## src/rtl/vga_pkg.sv

```systemverilog
// Shared VGA timing description: per-axis region lengths, total/width helpers
// and the default 640x480@60 constants used by the timing generator and the tilemap renderer.
package vga_pkg;

    typedef struct packed {
        int unsigned visible;
        int unsigned front;
        int unsigned sync;
        int unsigned back;
    } vga_timing_t;

    function automatic int unsigned total(vga_timing_t t);
        return t.visible + t.front + t.sync + t.back;
    endfunction

    // Counter width able to hold 0..total-1 for one axis.
    function automatic int unsigned axis_width(vga_timing_t t);
        return $clog2(total(t));
    endfunction

    localparam vga_timing_t VGA_640X480_H = '{visible: 640, front: 16, sync: 96, back: 48};
    localparam vga_timing_t VGA_640X480_V = '{visible: 480, front: 10, sync: 2,  back: 33};
    localparam int unsigned VGA_DEFAULT_CLK_DIV = 4;

endpackage

```

## src/rtl/vga_axis_timer.sv

```systemverilog
// One raster axis: a wrapping position counter advanced by 'adv', with decode of
// the visible and sync regions and a flag for the last position before the wrap.
module vga_axis_timer
    import vga_pkg::*;
#(
    parameter int unsigned VISIBLE = VGA_640X480_H.visible,
    parameter int unsigned FRONT   = VGA_640X480_H.front,
    parameter int unsigned SYNC    = VGA_640X480_H.sync,
    parameter int unsigned BACK    = VGA_640X480_H.back,
    parameter int unsigned CNT_W   = $clog2(VISIBLE + FRONT + SYNC + BACK)
) (
    input  logic             clk,
    input  logic             reset_n,
    input  logic             adv,
    output logic [CNT_W-1:0] cnt,
    output logic             visible,
    output logic             sync,
    output logic             wrap
);

    localparam vga_timing_t T = '{visible: VISIBLE, front: FRONT, sync: SYNC, back: BACK};
    localparam int unsigned TOTAL = total(T);

    // Region boundaries; sync ends before TOTAL-1 because the back porch is non-empty.
    localparam logic [CNT_W-1:0] LAST       = CNT_W'(TOTAL - 1);
    localparam logic [CNT_W-1:0] VIS_END    = CNT_W'(VISIBLE);
    localparam logic [CNT_W-1:0] SYNC_START = CNT_W'(VISIBLE + FRONT);
    localparam logic [CNT_W-1:0] SYNC_END   = CNT_W'(VISIBLE + FRONT + SYNC);

    assign wrap    = (cnt == LAST);
    assign visible = (cnt < VIS_END);
    assign sync    = (cnt >= SYNC_START) && (cnt < SYNC_END);

    always_ff @(posedge clk or negedge reset_n) begin
        if (!reset_n) begin
            cnt <= '0;
        end else if (adv) begin
            cnt <= wrap ? '0 : cnt + 1'b1;
        end
    end

endmodule

```

## src/rtl/vga_timing_gen.sv

```systemverilog
// Parametrised VGA raster timing generator: pixel-rate divider, h/v axis timers and
// registered sync, blank, coordinate and line/frame strobe outputs.
module vga_timing_gen
    import vga_pkg::*;
#(
    parameter int unsigned CLK_DIV   = VGA_DEFAULT_CLK_DIV,
    parameter int unsigned H_VISIBLE = VGA_640X480_H.visible,
    parameter int unsigned H_FRONT   = VGA_640X480_H.front,
    parameter int unsigned H_SYNC    = VGA_640X480_H.sync,
    parameter int unsigned H_BACK    = VGA_640X480_H.back,
    parameter int unsigned V_VISIBLE = VGA_640X480_V.visible,
    parameter int unsigned V_FRONT   = VGA_640X480_V.front,
    parameter int unsigned V_SYNC    = VGA_640X480_V.sync,
    parameter int unsigned V_BACK    = VGA_640X480_V.back,
    parameter logic        HS_POL    = 1'b0,
    parameter logic        VS_POL    = 1'b0
) (
    input  logic                         clk,
    input  logic                         reset_n,
    input  logic                         en,
    output logic                         HS,
    output logic                         VS,
    output logic                         blank,
    output logic                         pix_en,
    output logic [$clog2(H_VISIBLE)-1:0] col,
    output logic [$clog2(V_VISIBLE)-1:0] row,
    output logic                         line_start,
    output logic                         frame_start
);

    localparam vga_timing_t H_T = '{visible: H_VISIBLE, front: H_FRONT, sync: H_SYNC, back: H_BACK};
    localparam vga_timing_t V_T = '{visible: V_VISIBLE, front: V_FRONT, sync: V_SYNC, back: V_BACK};
    localparam int unsigned H_W   = axis_width(H_T);
    localparam int unsigned V_W   = axis_width(V_T);
    localparam int unsigned COL_W = $clog2(H_VISIBLE);
    localparam int unsigned ROW_W = $clog2(V_VISIBLE);
    localparam int unsigned DIV_W = (CLK_DIV > 1) ? $clog2(CLK_DIV) : 1;
    localparam logic [DIV_W-1:0] DIV_LAST = DIV_W'(CLK_DIV - 1);

    generate
        if (CLK_DIV == 0 || H_VISIBLE == 0 || H_FRONT == 0 || H_SYNC == 0 || H_BACK == 0 ||
            V_VISIBLE == 0 || V_FRONT == 0 || V_SYNC == 0 || V_BACK == 0) begin : g_bad_params
            $error("vga_timing_gen: CLK_DIV and every H_*/V_* parameter must be non-zero");
        end
    endgenerate

    logic [DIV_W-1:0] div_cnt;
    logic             tick;
    logic [H_W-1:0]   h_cnt;
    logic [V_W-1:0]   v_cnt;
    logic             h_visible, h_sync, h_wrap, h_zero;
    logic             v_visible, v_sync, v_wrap_unused, v_zero;
    logic             v_adv;

    // The divider and both axes freeze while en is low, so resuming skips no pixel.
    assign tick = en && (div_cnt == DIV_LAST);

    always_ff @(posedge clk or negedge reset_n) begin
        if (!reset_n) begin
            div_cnt <= '0;
        end else if (en) begin
            div_cnt <= tick ? '0 : div_cnt + 1'b1;
        end
    end

    vga_axis_timer #(
        .VISIBLE (H_VISIBLE),
        .FRONT   (H_FRONT),
        .SYNC    (H_SYNC),
        .BACK    (H_BACK),
        .CNT_W   (H_W)
    ) u_h_axis (
        .clk     (clk),
        .reset_n (reset_n),
        .adv     (tick),
        .cnt     (h_cnt),
        .visible (h_visible),
        .sync    (h_sync),
        .wrap    (h_wrap)
    );

    assign v_adv = tick & h_wrap;

    vga_axis_timer #(
        .VISIBLE (V_VISIBLE),
        .FRONT   (V_FRONT),
        .SYNC    (V_SYNC),
        .BACK    (V_BACK),
        .CNT_W   (V_W)
    ) u_v_axis (
        .clk     (clk),
        .reset_n (reset_n),
        .adv     (v_adv),
        .cnt     (v_cnt),
        .visible (v_visible),
        .sync    (v_sync),
        .wrap    (v_wrap_unused)
    );

    assign h_zero = (h_cnt == '0);
    assign v_zero = (v_cnt == '0);

    // Outputs capture the position being left on each tick, so they change together with pix_en.
    always_ff @(posedge clk or negedge reset_n) begin
        if (!reset_n) begin
            HS          <= ~HS_POL;
            VS          <= ~VS_POL;
            blank       <= 1'b1;
            col         <= '0;
            row         <= '0;
            pix_en      <= 1'b0;
            line_start  <= 1'b0;
            frame_start <= 1'b0;
        end else begin
            pix_en      <= tick;
            line_start  <= tick & h_zero & v_visible;
            frame_start <= tick & h_zero & v_zero;
            if (tick) begin
                HS    <= h_sync ? HS_POL : ~HS_POL;
                VS    <= v_sync ? VS_POL : ~VS_POL;
                blank <= ~(h_visible & v_visible);
                col   <= h_visible ? h_cnt[COL_W-1:0] : '0;
                row   <= v_visible ? v_cnt[ROW_W-1:0] : '0;
            end
        end
    end

endmodule
```

## config.mk

```make
export PLATFORM = ihp-sg13g2
export DESIGN_NAME = vga_timing_gen
export DESIGN_NICKNAME = d
export VERILOG_FILES = /design/src/rtl/vga_pkg.sv /design/src/rtl/vga_axis_timer.sv /design/src/rtl/vga_timing_gen.sv
export SDC_FILE = /design/constraint.sdc
export NUM_CORES = 1
export LEC_CHECK = 0
export BUFFER_PORTS_ARGS = -buffer_cell sg13g2_buf_2
export CAP_MARGIN = 40
export CORE_ASPECT_RATIO = 1.25
export CORE_MARGIN = 20
export CORE_UTILIZATION = 50
export DETAILED_ROUTE_END_ITERATION = 8
export GPL_TIMING_DRIVEN = 0
export PLACE_DENSITY = 0.74
export SYNTH_ARGS = -nofsm -noshare
export SYNTH_HDL_FRONTEND = slang
export SYNTH_SLANG_ARGS = --single-unit
```

## constraint.sdc

```tcl
create_clock -name clk -period 2.82 [get_ports clk]
set_input_delay 0.564 -clock clk [delete_from_list [all_inputs] [get_ports clk]]
set_output_delay 0.564 -clock clk [all_outputs]
set_load 0.05 [all_outputs]
```

== Word level (Yosys, flattened, before mapping) ==
Cells that the tools add are included.
Word-level totals
  flip-flop bits (word level): 47
  bits of input ports: 3
  output and inout port bits: 25
  word-level logic and storage cells: 41
Operators by class
  add/sub/neg operators: 3
  magnitude comparators: 6
  equal/unequal tests: 3
  mux-type cells: 7
  bitwise gates (word level): 6
  reductions and logical operators: 5
Operator list (count)
  $mux 10: 3
  $add 10x1->10 const B: 2
  $eq 10x10->1 const B: 2
  $logic_not 10->1: 2
  $lt 10x10->1 const B: 2
  $lt 10x9->1 const B: 2
  $ge 10x10->1 const B: 1
  $ge 10x9->1 const B: 1
  $mux 9: 1
  $and 1x1->1: 5
  $logic_and 1x1->1: 3
  $add 2x1->2 const B: 1
  $eq 2x2->1 const B: 1
  $mux 1: 2
  $mux 2: 1
  $not 1->1: 1

== Longest topological paths before layout ==
Gate-level depths: netlist of run 1.
  depth in word-level cells: 4
  gate-level depth with buffers: 8
  mapped depth without buffers: 5

== Modules after synthesis ==
Synthesis of run 1 repeated with hierarchy kept, for this count alone.
Second synthesis, totals
  cell total of the unflattened synthesis: 209
  area total of the unflattened synthesis: 3933.6 um2
Modules (own cells, without submodules)
  vga_timing_gen: times used 1, cells each 114, area an instance 2148.2 um2, seq. area each 1322.7 um2
  vga_axis_timer at u_v_axis: times used 1, cells each 49, area an instance 912.6 um2, seq. area each 489.9 um2
  vga_axis_timer at u_h_axis: times used 1, cells each 46, area an instance 872.7 um2, seq. area each 489.9 um2

== Least setup slack after synthesis of run 1 ==
No wires, ideal clock.
  kind: input port to flip-flop
  start: input port en
  end: register u_h_axis.cnt[9]
  library setup time: 0.138 ns
  arrival: 1.266 ns
  required time: 2.682 ns
  slack: 1.416 ns
  stages: 7
  buffers on the path: 2
  path through: nand3_1 -> buf_4 -> inv_2 -> and4_1 -> buf_2 -> and4_1 -> a221oi_1
Between the ends
  word-level cells in the longest chain between the ends: 1
RTL lines
  start: declaration: RTL line vga_timing_gen.sv:20  | input logic en,
  $logic_and 1x1->1: RTL line vga_timing_gen.sv:56  | assign tick = en && (div_cnt == DIV_LAST);
  end signal: assignment: RTL line vga_axis_timer.sv:38  | cnt <= wrap ? '0 : cnt + 1'b1;
  end: declaration: RTL line vga_axis_timer.sv:15  | output logic [CNT_W-1:0] cnt,
Every way passes these cells.
A chain may end at the register's enable or synchronous reset.

== Worst setup path in the final report of run 1 ==
  start: input port en
  end: register row[2]
Between the ends
  word-level cells in the longest chain between the ends: 1
RTL lines
  $logic_and 1x1->1: RTL line vga_timing_gen.sv:56
  named net tick: RTL line vga_timing_gen.sv:48  | logic tick;
  end signal: assignment: RTL line vga_timing_gen.sv:123  | row <= v_visible ? v_cnt[ROW_W-1:0] : '0;
  end: declaration: RTL line vga_timing_gen.sv:26  | output logic [$clog2(V_VISIBLE)-1:0] row,
The timed path passes the listed nets, and every way through them passes these cells.

==> results of run 1 <==
[how the worst min path moves through the flow]
| stage | startpoint | endpoint | slack, ps | cells past startpoint |
|---|---|---|---|---|
| 2_1_floorplan | HS$_DFFE_PN1P_ | HS$_DFFE_PN1P_ | 260 | 2 |
| 5_1_grt | col[7]$_DFFE_PN0P_ | col[7]$_DFFE_PN0P_ | 310 | 2 |
| 4_1_cts | HS$_DFFE_PN1P_ | HS$_DFFE_PN1P_ | 290 | 2 |
| 3_3_place_gp | col[7]$_DFFE_PN0P_ | col[7]$_DFFE_PN0P_ | 270 | 2 |
| 3_5_place_dp | HS$_DFFE_PN1P_ | HS$_DFFE_PN1P_ | 280 | 2 |
| 6_report | col[7]$_DFFE_PN0P_ | col[7]$_DFFE_PN0P_ | 280 | 2 |
[power by group through the flow]
stage                     Combinational [mW]  Sequential, mW  Clock (mW)
after floorplan                       0.0914            1.11           0
after global placement                 0.211            1.07           0
after detailed placement               0.228            1.07           0
after CTS                              0.229            1.06       0.261
after global routing                   0.246            1.06       0.282
final                                  0.226            1.06       0.252
[cells by family (layout without fill, tap and decap cells)]
| group | after synthesis | count (layout) | share of synthesized area [%] |
|---|---|---|---|
| simple gates | 78 | 78 | 19.6 |
| xor+xnor | 15 | 15 | 5.49 |
| flops | 47 | 47 | 58.0 |
| buf+inv | 40 | 94 | 6.81 |
| mux | 1 | 1 | 0.457 |
| compound gates | 36 | 36 | 9.63 |
[cell usage after synthesis, types with 4 or more instances]
cell type  count
xnor2_1       10
inv_1         27
nand2_1       20
nor3_1         8
dfrbpq_1      47
nand3_1        8
and2_1         4
o21ai_1       10
buf_1          5
buf_2          4
or2_1          4
nand4_1       10
nor4_1         6
xor2_1         5
a22oi_1       19
[critical path, delay by kind of cell]
family                 cells  cell delay, ps
AO/OA/AOI/OAI              1             100
AND/OR/NAND/NOR            2             260
buffers and inverters      8             910
[metal layers]
layer,GRT usage (%),wire (um),up-vias
Metal5,0,0,-
Metal4,0.339,434,0
Metal3,9.12,3090,60
Metal2,16.0,3670,824
Metal1,-,-,907
[registers in the layout (all words and copies together), names as in the netlist]
signal        flops
col              10
u_h_axis.cnt     10
u_v_axis.cnt     10
row               9
div_cnt           2
HS                1
VS                1
blank             1
frame_start       1
line_start        1
pix_en            1
[layout make-up]
cell class	count	area, um^2	share of cell area [%]
sequential	47	2300	51.5
timing repair buffer	44	368	8.23
buffer	12	116	2.60
multi-input combinational	130	1400	31.2
clock buffer	9	131	2.92
inverter	28	154	3.45
clock inverter	1	5.44	0.122
==> impl_results.md, run 1 <==
- Reg2reg end: row[2]$_DFFE_PN0P_
- Startpoint types: input pin
- Die area: 16700 um^2
- Placeable Area: 7480 um^2
- Gr ovfl total: 0
- DRT Pass-1 Iters: 4
- Via count: 1791
- Hold Path Class: reg2reg
- Clock Path Buffers: 2
- Sequential share of power: between 60% and 70%
- Vert. Die Dim: roughly 140 um
- Hold WS: between 200 and 300 ps
- Antenna diode count: 0
- Area growth syn-to-layout: 12.7%
- DR vias/cell: 6.61
- Count of cell types in the netlist: 29
- Fill cells: 406
- Pint: 1.20 mW
- CP Cell Sequence: buf_2 -> nand3_1 -> buf_4 -> buf_1 -> inv_2 -> buf_2 -> buf_1 -> and3_1 -> buf_1 -> a22oi_1 -> inv_1
- Pwr Density: 343 nW/um^2
- Final Util: 59.8%
- Primary FF master, synth: dfrbpq_1
- Worst setup path category: in2reg
- CTS tree: done
- Slowest CP cell: buf_1
- Final Critical Period: roughly 1700 ps
- Layout Nets: 275
- CTS sink cnt: 47
- WL/cell: 26.6 um
- Crit path from: en
- CTS Hold Bufs: 0
- Max-cap violation count: 0
- FF-to-FF Start: div_cnt[0]$_DFFE_PN0P_
- Starting Density: 53.0%
- Fmax: between 500 and 600 MHz
- Synth Net Count: 220
- Die W: 120 um
- CTS Buf Count: 9
- Commonest cells after routing, fill and taps aside: dfrbpq_1 (47), buf_2 (31), inv_1 (28)
- Pins over their fanout limit: 0
- Final setup TNS: 0 ps
- Initial antenna violation count: 0
- Average cell area after synthesis: 18.3 um^2
- Clk root buf: buf_4
- Leak Pwr: 207 nW
- Worst Clk Skew: 3.23 ps
- Relative slew slack: 86.9%
- Sw Share: 21.9%
- Worst R2R Setup Slack: 1260 ps
- Synth area leader: dfrbpq_1
- Share of cells above drive strength 1: 17.3%
- Worst-path maximum fanout: 8
- Most common cell after layout, fill and taps aside: dfrbpq_1
- Post-Layout Cell Count: roughly 270
- Cell Rows: 25
- Total GRT Usage: 6.15%
- Final WL: 7.20 mm
- Max VDD drop: 3260 uV
- Area after DPL: approximately 4300 um^2
- Number of gates resized after cts: 0
- Placement Setup Slack: slightly below 900 ps
- Iter 0 DRT Violations: 72
- Outcome: completed
- Gate count of the mapped netlist: between 200 and 250
- Overall power: 1.53 mW
- Clock Latency Late Sink: 230 ps
- Sequential share of the synthesized area: 58.0%
- Synth top area share: 58.0%
- Clk slew on worst S/H paths: 40 ps
- CP most frequent cell: buf_1
- Cell area after synthesis: just under 4000 um^2
- DP Wirelength: 5.59 mm
- Synth warn: 1
- I/O pin cnt: 28
- Vias in the first global route: ~1.8k
- First-pass GRT wire length: 11.4 mm
- Combinational power share: between 10% and 20%
- Final setup fails: 0
- CP arrival: between 1500 and 2000 ps
- Worst Slack Setup Final: 1090 ps
- Hold Vio Cnt, Final: 0
- Placer Congestion: 0.489
- Net switching power: 0.335 mW
- RSZ-0062 raised after global routing: false
- Setup Buffers After CTS: 0
- Post-synthesis register bit count: between 40 and 50
- Antenna-violating nets left: 0
- Max stage delay on crit path: 200 ps
- Max Slew Vio Count: 0
- DRC: 0
- Port Buffers: 27
- Well Taps: 0
- Reg2reg path depth: 10
- Synth top area cells: dfrbpq_1 (58%), a22oi_1 (5.2%), inv_1 (3.7%)
- Final Cycle Share: 61.3%
- Worst Setup EP: row[2]$_DFFE_PN0P_
- Worst Tran Pin Value: 330 ps
- Placed insts: around 260
- CP Capture Type: register
- H-tree depth: 3
- Clock power share: between 10% and 20%
- Final instance area: approximately 4500 um^2
- Largest net degree at the start of global routing: 9
- Crit path required time: 2930 ps
Note: power is estimated with default switching activity, not from simulation.
==> inputs of run 2 (changes only) <==
Settings changed: PLACE_DENSITY 0.74 to 0.77.
Clock period 2.82 ns to 1.4 ns, I/O delays scaled along.
==> impl_results.md, run 2 (synthesized netlist as in run 1, its figures left out) <==
- CTS Hold Bufs: 0
- Leak Pwr: 206 nW
- Worst Clk Skew: 2.74 ps
- CP Cell Sequence: buf_4 -> buf_1 -> nand3b_1 -> or2_1 -> buf_2 -> buf_2 -> nor4_2 -> xor2_1
- Final Util: 60.6%
- Gr ovfl total: 0
- Initial antenna violation count: 0
- Die W: 120 um
- Final WL: 7.23 mm
- Worst-path maximum fanout: 8
- Commonest cells after routing, fill and taps aside: dfrbpq_1 (45), buf_2 (34), inv_1 (28)
- FF/Latch Area: about 2300 um^2
- CP arrival: 1400 ps
- Largest net degree at the start of global routing: 9
- DRC: 0
- DP Wirelength: ~5.5 mm
- Max-cap violation count: 0
- Fmax: 769 MHz
- Clock Latency Late Sink: around 230 ps
- Crit path required time: 1500 ps
- Area of the multi-input gates: 1400 um^2
- Hold Path Class: in2reg
- Post-Layout Cell Count: 276
- RSZ-0062 raised after global routing: false
- CTS sink cnt: 47
- Cell Rows: 25
- Final Critical Period: 1300 ps
- Vert. Die Dim: between 100 and 150 um
- Placer Congestion: 0.484
- Metal3 WL: 2.81 mm
- Worst R2R Setup Slack: 100 ps
- WL/cell: around 26 um
- DR vias/cell: 6.41
- Final setup fails: 0
- Die area: ~17000 um^2
- H-tree depth: 3
- Clock Path Buffers: 2
- Max Slew Vio Count: 0
- Max VDD drop: ~6200 uV
- Clk slew on worst S/H paths: around 40 ps
- Fill cells: a little under 400
- Clk root buf: buf_4
- Routed Metal4 length: 440 um
- Antenna diode count: 0
- Max stage delay on crit path: between 150 and 200 ps
- Pwr Density: between 600 and 700 nW/um^2
- Vias in the first global route: 1792
- Slowest CP cell: dfrbpq_1
- CTS Buf Count: 9
- Port Buffers: 27
- Most common cell after layout, fill and taps aside: dfrbpq_1
- Layout Nets: between 200 and 300
- I/O pin cnt: 28
- Pins over their fanout limit: 0
- Startpoint types: register
- Antenna-violating nets left: 0
- Starting Density: 53.0%
- Hold Vio Cnt, Final: 0
- Placeable Area: between 7000 and 8000 um^2
- Overall power: 3.12 mW
- Largest regs: col (10), u_h_axis.cnt (10), u_v_axis.cnt (10)
- Placed insts: 262
- DRT Pass-1 Iters: 4
- CP Capture Type: register
- Worst Tran Pin Value: 339 ps
- Via count: 1770
- Final Cycle Share: between 90% and 100%
- Total GRT Usage: 6.30%
- CTS tree: done
- DRT Metal2 WL: 3.98 mm
- Iter 0 DRT Violations: 139
- Worst setup path category: reg2reg
- First-pass GRT wire length: about 11 mm
- CP most frequent cell: buf_2
- Share of cells above drive strength 1: 19.6%
- Outcome: completed
- Relative slew slack: 86.5%
- Area growth syn-to-layout: 14.2%
- Well Taps: 0
## run 2: final cells by class
class                      instances  area share, %
clock inverter                     1          0.120
buffer                            11           2.40
sequential                        47           50.9
clock buffer                       9           2.88
multi-input combinational        130           30.8
inverter                          28           3.40
timing repair buffer              50           9.52
## run 2: power breakdown
group | switching, mW | internal, mW
sequential | 0.0970 | 2.03
combinational | 0.316 | 0.172
clock | 0.272 | 0.238
## run 2: through the flow
stage	TNS, ps	instance area [um^2]	setup slack, ps	hold WS (ps)
2_1_floorplan	0	3970	280	262
3_3_place_gp	0	4210	90.1	272
3_5_place_dp	-4290	4350	-242	278
4_1_cts	0	4490	16.3	207
5_1_grt	0	4530	5.43	217
6_report	0	4530	99.7	216
## run 2: final timing paths
kind	cells after the start	from	endpoint
setup / recovery	8	u_h_axis.cnt[7]$_DFFE_PN0P_	u_v_axis.cnt[7]$_DFFE_PN0P_
hold / removal	2	en	div_cnt[0]$_DFFE_PN0P_
setup reg to reg	8	u_h_axis.cnt[7]$_DFFE_PN0P_	u_v_axis.cnt[7]$_DFFE_PN0P_
hold reg to reg	2	HS$_DFFE_PN1P_	HS$_DFFE_PN1P_
max in group asynchronous	3	reset_n	row[2]$_DFFE_PN0P_
min in group asynchronous	2	reset_n	u_h_axis.cnt[8]$_DFFE_PN0P_
## run 2: timing repair
| action | CTS | global route |
|---|---|---|
| resized for setup | 5 | 4 |
| setup buffers | 0 | 5 |
| endpoints found under the hold margin | 0 | 0 |
| pin swaps | 0 | 3 |
| endpoints found under the setup margin | 18 | 18 |
## run 2: critical path: cells and delay by family, from the launching register on
| kind | cells | cell delay [ps] |
|---|---|---|
| xor+xnor | 1 | 150 |
| buf+inv | 4 | 420 |
| simple gates | 3 | 430 |
| flops | 1 | 180 |
## run 2: layer usage
layer   share of wire, %  global-route usage (%)  vias up
Metal5                 0                       0        -
Metal4               6.1                       0        0
Metal3                39                    8.47       69
Metal2                55                    17.9      791
Metal1                 -                       -      910
==> inputs of run 3 (changes only) <==
Settings changed: ABC_CLOCK_PERIOD_IN_PS set to 1400, CORE_UTILIZATION 50 to 30, PLACE_DENSITY 0.77 to 0.51, SYNTH_HIERARCHICAL set to 1.
==> impl_results.md, run 3 <==
- Outcome: completed
- Well Taps: 0
- Port Buffers: 27
- Synth Net Count: 212
- Max-cap violation count: 0
- CTS tree: done
- CP Cell Sequence: and4_1 -> and4_1 -> and2_2 -> and4_2 -> nand3b_1 -> xor2_1 -> a21oi_1
- Final instance area: around 4700 um^2
- Initial antenna violation count: 0
- Final setup fails: 0
- Routed Metal4 length: 29 um
- Leak Pwr: between 500 and 600 nW
- Worst Clk Skew: 2.46 ps
- Final Cycle Share: 97.1%
- Clk root buf: buf_4
- WHS Path Cells: 2
- Relative slew slack: 89.4%
- RSZ-0062 raised after global routing: true
- Area growth syn-to-layout: 19.5%
- Synth warn: 5
- Commonest cells after routing, fill and taps aside: dfrbpq_1 (38), buf_1 (33), buf_2 (27)
- Count of cell types in the netlist: 27
- Metal3 WL: 2.78 mm
- Placer Congestion: 0.459
- DRT Metal2 WL: approximately 4.5 mm
- I/O pin cnt: 28
- Pins over their fanout limit: 0
- CTS Hold Bufs: 0
- CP Capture Type: register
- Reg2reg end: u_v_axis/cnt[9]$_DFFE_PN0P_
- Synth top area cells: dfrbpq_1 (59%), nand3_1 (5.8%), o21ai_1 (5.5%)
- Final Critical Period: approximately 1400 ps
- Worst-path maximum fanout: 5
- Fmax: 736 MHz
- GR peak layer: Metal2
- Antenna diode count: 0
- Die W: 142 um
- Average cell area after synthesis: 18.8 um^2
- DR vias/cell: about 6
- H-tree depth: 3
- First-pass GRT wire length: 11.1 mm
- Clock Latency Late Sink: between 200 and 250 ps
- Largest net degree at the start of global routing: 9
- Gr ovfl total: 0
- Primary FF master, synth: dfrbpq_1
- Overall power: 3.46 mW
- Crit path required time: 1510 ps
- Metal4 Use GR: 0%
- Vias in the first global route: 1664
- Max stage delay on crit path: 220 ps
- Worst R2R Setup Slack: ~41 ps
- Starting Density: 30.8%
- Reg2reg path depth: 7
- DP Wirelength: 5.33 mm
- Cell area after synthesis: 3930 um^2
- Sequential share of the synthesized area: about 59%
- Startpoint types: register
- Hold Vio Cnt, Final: 0
- CP most frequent cell: and4_1
- Clock Path Buffers: 2
- WL/cell: around 26 um
- Post-synthesis register bit count: 47
- Antenna-violating nets left: 0
- Layout Nets: 285
- Placed insts: 254
- Synth top area share: 58.5%
- DRC: 0
- Clk slew on worst S/H paths: 50 ps
- Synth cell count leaders: dfrbpq_1 (47), inv_1 (25), nand3_1 (25)
- Die area: 23900 um^2
- Hold endpoint: div_cnt[0]$_DFFE_PN0P_
- Placeable Area: 12800 um^2
- Most common cell after layout, fill and taps aside: dfrbpq_1
- Worst setup path category: reg2reg
- Vert. Die Dim: 168 um
- Max VDD drop: 3130 uV
- Slowest CP cell: and4_2
- Gate count of the mapped netlist: 209
- Max Slew Vio Count: 0
- Final WL: 7.33 mm
- Pwr Density: 736 nW/um^2
- Crit path from: u_h_axis/cnt[0]$_DFFE_PN0P_
- DRT Pass-1 Iters: 4
- Min-delay src: en
- Area after DPL: 4310 um^2
- CTS sink cnt: between 40 and 50
- Synth area leader: dfrbpq_1
- Via count: between 1.5k and 2k
- FF-to-FF Start: u_h_axis/cnt[0]$_DFFE_PN0P_
- Iter 0 DRT Violations: 65
- Hold Path Class: in2reg
- Worst Tran Pin Value: 267 ps
- Largest regs: col (10), u_h_axis/cnt (10), u_v_axis/cnt (10)
- Cell Rows: 33
- Count leader, synth: dfrbpq_1
- Post-Layout Cell Count: 281
- Total GRT Usage: 4.31%
- CP arrival: 1470 ps
- Share of cells above drive strength 1: between 20 and 25%
- Metal3 Use GR: 6.05%
- CTS Buf Count: 9
- Metal2 GRT Util: 11.8%
- Hold WS: 196 ps
## run 3: stage by stage
stage | setup TNS (ps) | setup slack [ps] | util, %
final | 0 | 40.6 | 36.8
after CTS | 0 | 2.51 | 35.6
after global routing | -17.1 | -15.9 | 36.8
after floorplan | 0 | 67.4 | -
after detailed placement | -8970 | -687 | 33.8
after global placement | -500 | -129 | 32.8
## run 3: repair_timing
item / 4_1_cts / 5_1_grt
pin swaps: 5 / 3
endpoints found under the setup margin: 18 / 5
gates resized for setup: 12 / 10
setup buffers: 4 / 13
## run 3: how the worst max path moves through the flow
stage | end | slack [ps]
2_1_floorplan | u_v_axis/cnt[7]$_DFFE_PN0P_ | 70
3_3_place_gp | u_v_axis/cnt[7]$_DFFE_PN0P_ | -130
3_5_place_dp | u_v_axis/cnt[8]$_DFFE_PN0P_ | -690
4_1_cts | u_v_axis/cnt[9]$_DFFE_PN0P_ | 3
5_1_grt | u_v_axis/cnt[9]$_DFFE_PN0P_ | -20
6_report | u_v_axis/cnt[9]$_DFFE_PN0P_ | 40
## run 3: layout make-up
cell class	count	area [um^2]
plain buffers	7	169
clock buffers	9	131
clock inverters	1	5.44
fillers	850	8050
inverters	25	136
multi-input cells	130	1360
flip-flops and latches	47	2320
repair buffers	62	575
## run 3: layer usage
layer   vias to the layer above  part of all wire [%]
Metal5                        -                     0
Metal4                        0                  0.40
Metal3                       10                    38
Metal2                      766                    62
Metal1                      885                     -
## run 3: power by group
group          switching, mW  internal [mW]
Combinational          0.424          0.337
Sequential            0.0796           2.09
Clock                  0.286          0.238
Total                  0.789           2.67
## run 3: critical path: cells and delay by family, from the launching register on
family	cells	cell delay, ps
and+or+nand+nor	5	830
AOI/OAI and AO/OA	1	70
DFF	1	210
xor gates and xnor gates	1	130
## run 3: cells by family (layout without fill, tap and decap cells)
| logic type | count (synthesis) | after routing | share of synthesized area (%) |
|---|---|---|---|
| muxes | 4 | 4 | 1.94 |
| AOI/OAI and AO/OA | 28 | 28 | 6.55 |
| xor gates and xnor gates | 17 | 17 | 6.27 |
| DFF | 47 | 47 | 58.5 |
| buffers and inverters | 32 | 104 | 7.20 |
| and+or+nand+nor | 81 | 81 | 19.5 |
